<file path="src/rtl/ham_secded_codec.sv">
// rtl/ham_secded_codec.sv - SECDED Hamming codec: 1-stage encoder, 2-stage decoder, saturating error counters
module ham_secded_codec #(
  parameter int  DATA_W = 11,
  parameter int  CNT_W  = 16,
  localparam int PAR_W  = (DATA_W <= 4) ? 3 : (DATA_W <= 11) ? 4 : (DATA_W <= 26) ? 5 : 6,
  localparam int CODE_W = DATA_W + PAR_W + 1
) (
  input  logic              clk_i,
  input  logic              rst_n_i,
  input  logic [DATA_W-1:0] enc_data_i,
  input  logic              enc_valid_i,
  output logic              enc_ready_o,
  output logic [CODE_W-1:0] enc_code_o,
  output logic              enc_valid_o,
  input  logic              enc_ready_i,
  input  logic [CODE_W-1:0] dec_code_i,
  input  logic              dec_valid_i,
  output logic              dec_ready_o,
  output logic [DATA_W-1:0] dec_data_o,
  output logic              dec_valid_o,
  input  logic              dec_ready_i,
  output logic              dec_corr_o,
  output logic              dec_uncorr_o,
  output logic [PAR_W-1:0]  dec_syn_o,
  input  logic              cnt_clr_i,
  output logic [CNT_W-1:0]  corr_cnt_o,
  output logic [CNT_W-1:0]  uncorr_cnt_o
);

  // Hamming position pos lives at bit pos-1; powers of two hold parity, the MSB holds overall parity.
  function automatic logic [CODE_W-1:0] f_encode(input logic [DATA_W-1:0] d);
    logic [CODE_W-1:0] c;
    logic              p;
    int                k;
    c = '0;
    k = 0;
    for (int pos = 1; pos < CODE_W; pos++) begin
      if ((pos & (pos - 1)) != 0) begin
        c[pos-1] = d[k];
        k++;
      end
    end
    for (int i = 0; i < PAR_W; i++) begin
      p = 1'b0;
      for (int pos = 1; pos < CODE_W; pos++)
        if (((pos >> i) & 1) != 0) p = p ^ c[pos-1];
      c[(1 << i) - 1] = p;
    end
    c[CODE_W-1] = ^c[CODE_W-2:0];
    return c;
  endfunction

  function automatic logic [PAR_W-1:0] f_syndrome(input logic [CODE_W-2:0] c);
    logic [PAR_W-1:0] s;
    s = '0;
    for (int i = 0; i < PAR_W; i++)
      for (int pos = 1; pos < CODE_W; pos++)
        if (((pos >> i) & 1) != 0) s[i] = s[i] ^ c[pos-1];
    return s;
  endfunction

  function automatic logic [DATA_W-1:0] f_extract(input logic [CODE_W-2:0] c);
    logic [DATA_W-1:0] d;
    int                k;
    d = '0;
    k = 0;
    for (int pos = 1; pos < CODE_W; pos++) begin
      if ((pos & (pos - 1)) != 0) begin
        d[k] = c[pos-1];
        k++;
      end
    end
    return d;
  endfunction

  logic              r_enc_valid;
  logic [CODE_W-1:0] r_enc_code;
  logic              r_s1_valid;
  logic [CODE_W-2:0] r_s1_code;
  logic [PAR_W-1:0]  r_s1_syn;
  logic              r_s1_q;
  logic              r_s2_valid;
  logic [DATA_W-1:0] r_s2_data;
  logic              r_s2_corr;
  logic              r_s2_uncorr;
  logic [PAR_W-1:0]  r_s2_syn;
  logic [CNT_W-1:0]  r_corr_cnt;
  logic [CNT_W-1:0]  r_uncorr_cnt;

  logic              w_enc_ready;
  logic              w_en;
  logic              w_dec_hs;
  logic [CODE_W-2:0] w_fixed;
  logic              w_pos_ok;
  logic              w_corr;
  logic              w_uncorr;

  assign w_enc_ready = !r_enc_valid || enc_ready_i;
  assign w_en        = !r_s2_valid || dec_ready_i;
  assign w_dec_hs    = r_s2_valid && dec_ready_i;

  always_ff @(posedge clk_i) begin
    if (!rst_n_i) begin
      r_enc_valid <= 1'b0;
      r_enc_code  <= '0;
    end else if (w_enc_ready) begin
      r_enc_valid <= enc_valid_i;
      if (enc_valid_i) r_enc_code <= f_encode(enc_data_i);
    end
  end

  // w_pos_ok: syndrome names a real bit (or zero); larger syndromes cannot come from one flip.
  always_comb begin
    w_fixed  = r_s1_code;
    w_pos_ok = (r_s1_syn == '0);
    for (int pos = 1; pos < CODE_W; pos++) begin
      if (int'(r_s1_syn) == pos) begin
        w_pos_ok = 1'b1;
        if (r_s1_q) w_fixed[pos-1] = ~r_s1_code[pos-1];
      end
    end
    w_corr   = r_s1_q && w_pos_ok;
    w_uncorr = r_s1_q ? !w_pos_ok : (r_s1_syn != '0);
  end

  always_ff @(posedge clk_i) begin
    if (!rst_n_i) begin
      r_s1_valid  <= 1'b0;
      r_s1_code   <= '0;
      r_s1_syn    <= '0;
      r_s1_q      <= 1'b0;
      r_s2_valid  <= 1'b0;
      r_s2_data   <= '0;
      r_s2_corr   <= 1'b0;
      r_s2_uncorr <= 1'b0;
      r_s2_syn    <= '0;
    end else if (w_en) begin
      r_s1_valid <= dec_valid_i;
      if (dec_valid_i) begin
        r_s1_code <= dec_code_i[CODE_W-2:0];
        r_s1_syn  <= f_syndrome(dec_code_i[CODE_W-2:0]);
        r_s1_q    <= ^dec_code_i;
      end
      r_s2_valid <= r_s1_valid;
      if (r_s1_valid) begin
        r_s2_data   <= f_extract(w_fixed);
        r_s2_corr   <= w_corr;
        r_s2_uncorr <= w_uncorr;
        r_s2_syn    <= r_s1_syn;
      end
    end
  end

  always_ff @(posedge clk_i) begin
    if (!rst_n_i || cnt_clr_i) begin
      r_corr_cnt   <= '0;
      r_uncorr_cnt <= '0;
    end else if (w_dec_hs) begin
      if (r_s2_corr && r_corr_cnt != {CNT_W{1'b1}})     r_corr_cnt   <= r_corr_cnt + 1'b1;
      if (r_s2_uncorr && r_uncorr_cnt != {CNT_W{1'b1}}) r_uncorr_cnt <= r_uncorr_cnt + 1'b1;
    end
  end

  assign enc_ready_o  = w_enc_ready;
  assign enc_valid_o  = r_enc_valid;
  assign enc_code_o   = r_enc_code;
  assign dec_ready_o  = w_en;
  assign dec_valid_o  = r_s2_valid;
  assign dec_data_o   = r_s2_data;
  assign dec_corr_o   = r_s2_corr;
  assign dec_uncorr_o = r_s2_uncorr;
  assign dec_syn_o    = r_s2_syn;
  assign corr_cnt_o   = r_corr_cnt;
  assign uncorr_cnt_o = r_uncorr_cnt;

endmodule

</file>
<file path="config.mk">
export PLATFORM = asap7
export DESIGN_NAME = ham_secded_codec
export DESIGN_NICKNAME = d
export VERILOG_FILES = /design/src/rtl/ham_secded_codec.sv
export SDC_FILE = /design/constraint.sdc
export NUM_CORES = 1
export LEC_CHECK = 0
export BUFFER_PORTS_ARGS = -buffer_cell BUFx2_ASAP7_75t_R
export CORE_MARGIN = 2
export CORE_UTILIZATION = 35
export CORNER = TC
export DETAILED_ROUTE_END_ITERATION = 12
export PLACE_DENSITY = 0.66
export SLEW_MARGIN = 10
export SYNTH_ARGS = -nofsm -noshare
export SYNTH_HDL_FRONTEND = slang
export SYNTH_SLANG_ARGS = --single-unit
</file>
<file path="constraint.sdc">
# times in ps, capacitances in fF
create_clock -name clk_i -period 530 [get_ports clk_i]
set_input_delay 26.5 -clock clk_i [delete_from_list [all_inputs] [get_ports clk_i]]
set_output_delay 26.5 -clock clk_i [all_outputs]
set_load 5 [all_outputs]
</file>
After elaboration in Yosys (flattened, before gate mapping)
Index checks and enable logic that the tools add are counted.

cells by class
  add/subtract/negate cells = 2
  eq/ne operators = 17
  mux-type cells = 38
  bitwise operators = 63
  reductions and logical operators = 20

operator list
  cell                                                              count
  1-bit bitwise XOR                                                 52
  1-bit two-way mux                                                 38
  16-bit by 1-bit adder with 16-bit output (second input constant)  2
  4-bit == test (second input constant)                             8
  16-bit != test (second input constant)                            2
  4-bit by 3-bit == test with 1-bit output (second input constant)  4
  16-bit XOR reduction                                              1
  15-bit XOR reduction                                              1
  1-bit inverter                                                    11
  2-bit AND reduction                                               5
  4-bit by 2-bit == test with 1-bit output (second input constant)  2
  4-bit by 1-bit == test with 1-bit output (second input constant)  1
  1-bit logical AND                                                 4
  1-bit zero test                                                   4
  4-bit zero test                                                   1
  4-bit nonzero test                                                1
  1-bit logical OR                                                  3

word-level totals
  bits in registers = 88
  output and inout bits = 69
  logic and storage cells = 153

Longest topological paths before layout
Gate-level depths: netlist of the first run.

  depth in word-level cells = 18
  depth in mapped cells = 6
  gate-level depth less buffers = 6

Worst setup path before layout of the first run
Ideal clock, no wire load.

  path kind = register -> register
  from = reg r_uncorr_cnt[0] (netlist: uncorr_cnt_o[0])
  to = reg r_uncorr_cnt[14] (netlist: uncorr_cnt_o[14])
  setup time = 20.2 ps
  arrival = 283.5 ps
  data required time = 509.8 ps
  path slack = 226.3 ps
  cell stages (with the launch flop) = 7
  buffers on the path = 0
  clock period less this slack = 303.7 ps
  path through = DFFHQNx1 > OR3x1 > OR4x1 > OR5x2 > OR3x1 > NAND2x1 > OA211x2

on the way
  word-level cells in the longest chain between the ends = 3

ends and longest elaborated chain
  element                                                                           RTL line  source
  from (decl)                                                                       88        logic [CNT_W-1:0] r_uncorr_cnt;
  from (signal assigned)                                                            160       if (r_s2_uncorr && r_uncorr_cnt != {CNT_W{1'b1}}) r_uncorr_cnt <= r_uncorr_cnt + 1'b1;
  branches (longest 3 deep; another with 16-bit by 1-bit adder with 16-bit output)  n/a

Parallel ways; which one is timed is not known.
A chain may end at the register's enable or synchronous reset.

Worst setup path after layout of the first run
  from = reg r_s2_valid (netlist: dec_valid_o)
  to = reg r_s1_syn[1]

on the way
  word-level cells in the longest chain between the ends = 3

ends and longest elaborated chain
  element                               RTL line  source
  from (decl)                           82        logic r_s2_valid;
  from (signal assigned)                144       r_s2_valid <= r_s1_valid;
  1-bit zero test                       99        assign w_en = !r_s2_valid || dec_ready_i;
  1-bit logical OR                      99
  2-bit AND reduction (no source line)  n/a
  to (signal assigned)                  141       r_s1_syn <= f_syndrome(dec_code_i[CODE_W-2:0]);
  to (decl)                             80        logic [PAR_W-1:0] r_s1_syn;

No other way between the ends.

==> results.cfg, run 1 <==
[sta]
worst_slew_pin_slew_ps = 213
slew_viol_final = 0
setup_viol = 0
min_period_ps = 336
rsz0062_at_grt = false
clock_skew_ps = 4.59
hold_viol = 0
slew_headroom_pct = 33.3
fmax_mhz = 2980
setup_tns_ps = 0
holdWs_ps = 10.7
min_period_over_period_pct = 63.4

[floorplanning]
die_area_um2 = 303
initial_core_util_pct = 35.6
core_area_um2 = 176
die_w_um = 17.4
io_pins = 103
rows = 49
die_y_um = 17.4

[final_layout]
final_common_cell = BUFx2
antenna_cells = 0
drive_above_1_share_pct = 49.1
mostFrequentLayoutCells = BUFx2 (116), DFFHQNx1 (84), INVx1 (79), XNOR2x2 (53), OA211x2 (51)
fillers = 837
syn2layout_area_growth_pct = 18.3
finalNetCount = 613
fin_util_pct = 42.1
final_cells = 681
register_area_um2 = 24.5
multiInputGateArea_um2 = 33.1

[critical_path]
r2r_cells = 3
cp.required_ps = 580
critPathMaxFanout = 28
path_class = flop to flop
crit_arrival_ps = 386
start_kind = flop
cp-end-kind = flop

[route]
wl_um = 1290
wl_per_cell_um = 1.89
vias_per_cell = 6.35
drtPass1Iterations = 4
ant_nets = 0
vias = 4321
drc = 0
drtIter0Drc = 101

[yosys]
synth_top_cell_by_area = DFFHQNx1
syn_nets = 510
synth_comb_area_leader = simple AND/OR/NAND/NOR gates
yosys.area.top_type_share_pct = 39.0
synth_xor_area_share_pct = 17.4
seq_area_frac_synth_pct = 39.0
synth.distinct_cells = 26
synth_seq_cells = 84
synthCells = 476
syn_area_um2 = 62.8
ys.warnings.count = 1
yosys.area_share.simple_pct = 17.9
synth.avg_cell_area_um2 = 0.132
synth_compound_area_share_pct = 17.4
synth_fa_ha_area_share_pct = 0
yosys-top-cells-area = DFFHQNx1 (39%), XNOR2x2 (14%), OA211x2 (9.5%)

[pwr]
p_leak_nw = 65.4
pwr_density_cell_nw_per_um2 = 6050
worst_ir_drop_vdd_mv = 1.63

[grt]
grt_max_degree = 52
grt_use_total_pct = 5.12
grt_pass1_wl_um = 2030
grt_overflow = 0
grt_pass1_vias = 4089

[placed_design]
portBuffers = 102
dp_cells = 652
gp_routability_congestion = 0.556
place_hpwl_um = 1020

[cts]
hold_buffers = 14
numCtsBuffers = 9
ctsResizeCount = 0
cts_tree = done
insertion_delay_ps = 64
cts.htree.levels = 3
cts_setup_buffers = 0
cts_root_buffer = BUFx4
path_clk_slew_ps = 26
cts_buffer_depth = 2
clock_sinks = 84

[flow_run]
maxCapViolations = 0

[run_status]
status = completed

[worst_hold_path]
min_path_type = input pin to flop
hold-path-cell-count = 5
layer usage:
| metal | wire length (µm) | GRT usage [%] |
|---|---|---|
| M4 | 146 | 3.21 |
| M2 | 522 | 11.2 |
| M7 | 0 | 0 |
| M6 | 0 | 0 |
| M3 | 571 | 9.24 |
| M5 | 44 | 1.47 |
state kept, by name, summed over array words and instances, names as in the netlist:
name          cells
enc_code_o       16
dec_valid_o       1
enc_valid_o       1
r_s1_code        11
r_s1_syn          4
dec_syn_o         4
dec_corr_o        1
r_s1_q            1
r_s1_valid        1
uncorr_cnt_o     16
dec_uncorr_o      1
corr_cnt_o       16
dec_data_o       11
Yosys cell counts (all sizes together):
library cell / n
OA21: 3
OR3: 18
NOR2: 5
NAND2: 25
BUF: 24
DFFHQN: 84
NAND3: 1
NOR3: 2
XOR2: 15
OAI21: 9
AOI21: 5
OA211: 51
AND5: 1
OR4: 8
XNOR2: 53
AND3: 16
OR5: 13
AO21: 33
AOI211: 1
OR2: 17
INV: 79
AND4: 1
AND2: 12
worst max-delay path, cell delays in order, from the launching register on:
cell	delay, ps
DFFHQNx1	74
OR2x2	64
NAND2x1	117
OA211x2	58
worst paths after layout:
check	to	from	slack (ps)
max	r_s1_syn[1]$_SDFFE_PN0P_	dec_valid_o$_SDFFE_PN0P_	194
min	corr_cnt_o[15]$_SDFFE_PP0P_	cnt_clr_i	11
max reg2reg	r_s1_syn[1]$_SDFFE_PN0P_	dec_valid_o$_SDFFE_PN0P_	194
min reg2reg	corr_cnt_o[15]$_SDFFE_PP0P_	corr_cnt_o[15]$_SDFFE_PP0P_	54
report_power, final:
part	internal (mW)	total [mW]	leakage (nW)	switching, mW
combinational	0.0609	0.112	44.1	0.0506
sequential	0.200	0.209	18.8	0.00863
clock	0.0656	0.129	2.52	0.0633
layout make-up:
type                    instances  area share (%)
clock inverters                 2           0.196
flip-flops and latches         84            33.0
repair buffers                116            11.4
clock buffers                  13            2.41
well taps                      98            3.85
inverters                      79            4.65
multi-input cells             289            44.5
stage by stage:
stage | setup slack (ps) | power (mW) | instance area, µm²
floorplan | 226 | 0.309 | 62.8
global placement | 203 | 0.327 | 71.3
detailed placement | 197 | 0.327 | 71.3
CTS | 195 | 0.453 | 74.3
global route | 177 | 0.464 | 74.3
finish | 194 | 0.449 | 74.3
logic make-up (layout without fill, tap and decap cells):
| kind of cell | after synthesis | in the layout |
|---|---|---|
| buffers and inverters | 103 | 210 |
| AOI/OAI and AO/OA | 102 | 102 |
| and+or+nand+nor | 119 | 119 |
| DFF | 84 | 84 |
| xor gates and xnor gates | 68 | 68 |
No activity file was read; power rests on OpenSTA's default activity.
==> inputs of run 2 (changes only) <==
Clock period 530 ps to 330 ps, I/O delays scaled along.
==> run 2 against run 1 <==
Net effect: sequential share of layout area shrank 1.0 points; critical path depth grew 3; hold slack lost 7.5 ps; core utilization grew 1.3 points; final cell count grew 3.5%; routed wire length grew 3.5%; via count grew 2.8%; critical endpoint is now uncorr_cnt_o[14]$_SDFFE_PP0P_; highest routed layer unchanged.
==> results.cfg, run 2 (synthesis gave the netlist of run 1 again) <==
[run_status]
status = completed

[grt]
grt_overflow = 0
grt_max_degree = 37
grt_use_total_pct = 5.33
grt_pass1_wl_um = 2110
grt_pass1_vias = 4185

[worst_hold_path]
hold-path-cell-count = 4
min_path_type = input pin to flop

[critical_path]
cp-end-kind = flop
crit_chain = OR3x1, OR4x1, OR5x2, OR3x1, NAND2x1, OA211x2
r2r_cells = 6
critPathSlowestCell = OR5x2
path_class = flop to flop
cp_common_cell = OR3x1
critPathMaxFanout = 5
crit_arrival_ps = 370
cp.required_ps = 382
start_kind = flop
rrSetupSlack_ps = 13
cp_slowest_stage_delay_ps = 66

[floorplanning]
die_y_um = 17.4
die_area_um2 = 303
die_w_um = 17.4
rows = 49
initial_core_util_pct = 35.6
io_pins = 103
core_area_um2 = 176

[sta]
clock_skew_ps = 4.65
min_period_ps = 317
rsz0062_at_grt = false
min_period_over_period_pct = 96.1
setup_tns_ps = 0
hold_viol = 0
worst_slew_pin_slew_ps = 113
slew_viol_final = 0
fmax_mhz = 3150
setup_viol = 0
slew_headroom_pct = 64.7

[final_layout]
final_common_cell = BUFx2
syn2layout_area_growth_pct = 22.1
finalNetCount = 636
final_cells = 705
antenna_cells = 0
mostFrequentLayoutCells = BUFx2 (130), DFFHQNx1 (84), INVx1 (79), XNOR2x2 (53), OA211x2 (51)
drive_above_1_share_pct = 51.1

[route]
drtPass1Iterations = 4
vias = 4440
drc = 0
wl_per_cell_um = 1.89
wl_um = 1330
vias_per_cell = 6.30
drtIter0Drc = 94
ant_nets = 0

[cts]
cts_tree = done
clock_sinks = 84
cts_setup_buffers = 0
cts_buffer_depth = 2
numCtsBuffers = 9
path_clk_slew_ps = 27
insertion_delay_ps = 65
cts.htree.levels = 3
cts_root_buffer = BUFx4

[placed_design]
dp_cells = 661
gp_routability_congestion = 0.550
place_hpwl_um = 1050
portBuffers = 102

[pwr]
worst_ir_drop_vdd_mv = 2.93
p_leak_nw = 68.7
pwr_density_cell_nw_per_um2 = 9980

[flow_run]
maxCapViolations = 0
[run 2: stage by stage]
| step | setup slack [ps] | cell area, µm² | total power, mW | util [%] | hold slack (ps) |
|---|---|---|---|---|---|
| 2_1_floorplan | 26.3 | 62.8 | 0.495 | - | 34.8 |
| 3_3_place_gp | 19.5 | 72.2 | 0.526 | 40.9 | 53.8 |
| 3_5_place_dp | 12.4 | 72.2 | 0.527 | 40.9 | 53.6 |
| 4_1_cts | 13.8 | 76.1 | 0.769 | 43.1 | 0.0340 |
| 5_1_grt | 5.13 | 76.6 | 0.788 | 43.4 | 0.0342 |
| 6_report | 12.8 | 76.6 | 0.765 | 43.4 | 3.17 |
[run 2: layer usage]
layer  part of all wire, %  vias up  track usage [%]  routed length, µm
M1                       -     1831                -                  -
M5                     3.9        0             1.87                 52
M4                     9.8       57             2.69                131
M6                       0        0                0                  0
M2                      42     2330             12.0                559
M7                       0        -                0                  0
M3                      44      222             9.66                587
[run 2: timing repair]
item | CTS | global route
endpoints found under the hold margin | 14 | 7
hold buffers | 21 | 7
resized for setup | 0 | 0
[run 2: layout make-up]
cell class / instances / area, µm²
flip-flops and latches: 84 / 24.5
repair buffers: 139 / 10.3
fillers: 867 / 99.8
multi-input cells: 289 / 33.1
well taps: 98 / 2.86
inverters: 79 / 3.46
clock inverters: 3 / 0.219
clock buffers: 13 / 2.20
[run 2: final timing paths]
path                                        end                    startpoint
setup / recovery  uncorr_cnt_o[14]$_SDFFE_PP0P_  uncorr_cnt_o[2]$_SDFFE_PP0P_
setup reg to reg  uncorr_cnt_o[14]$_SDFFE_PP0P_  uncorr_cnt_o[2]$_SDFFE_PP0P_
hold reg to reg     corr_cnt_o[15]$_SDFFE_PP0P_   corr_cnt_o[15]$_SDFFE_PP0P_
hold / removal      enc_code_o[15]$_SDFFE_PN0P_                 enc_data_i[0]
[run 2: critical path: cells and delay by family (launching register included)]
family,cells,cell delay (ps)
flops,1,64
compound gates,1,28
simple gates,5,212
[run 2: power by group]
group	switching (mW)	internal, mW
sequential	0.0136	0.321
clock	0.109	0.138
combinational	0.0820	0.101
total	0.204	0.560
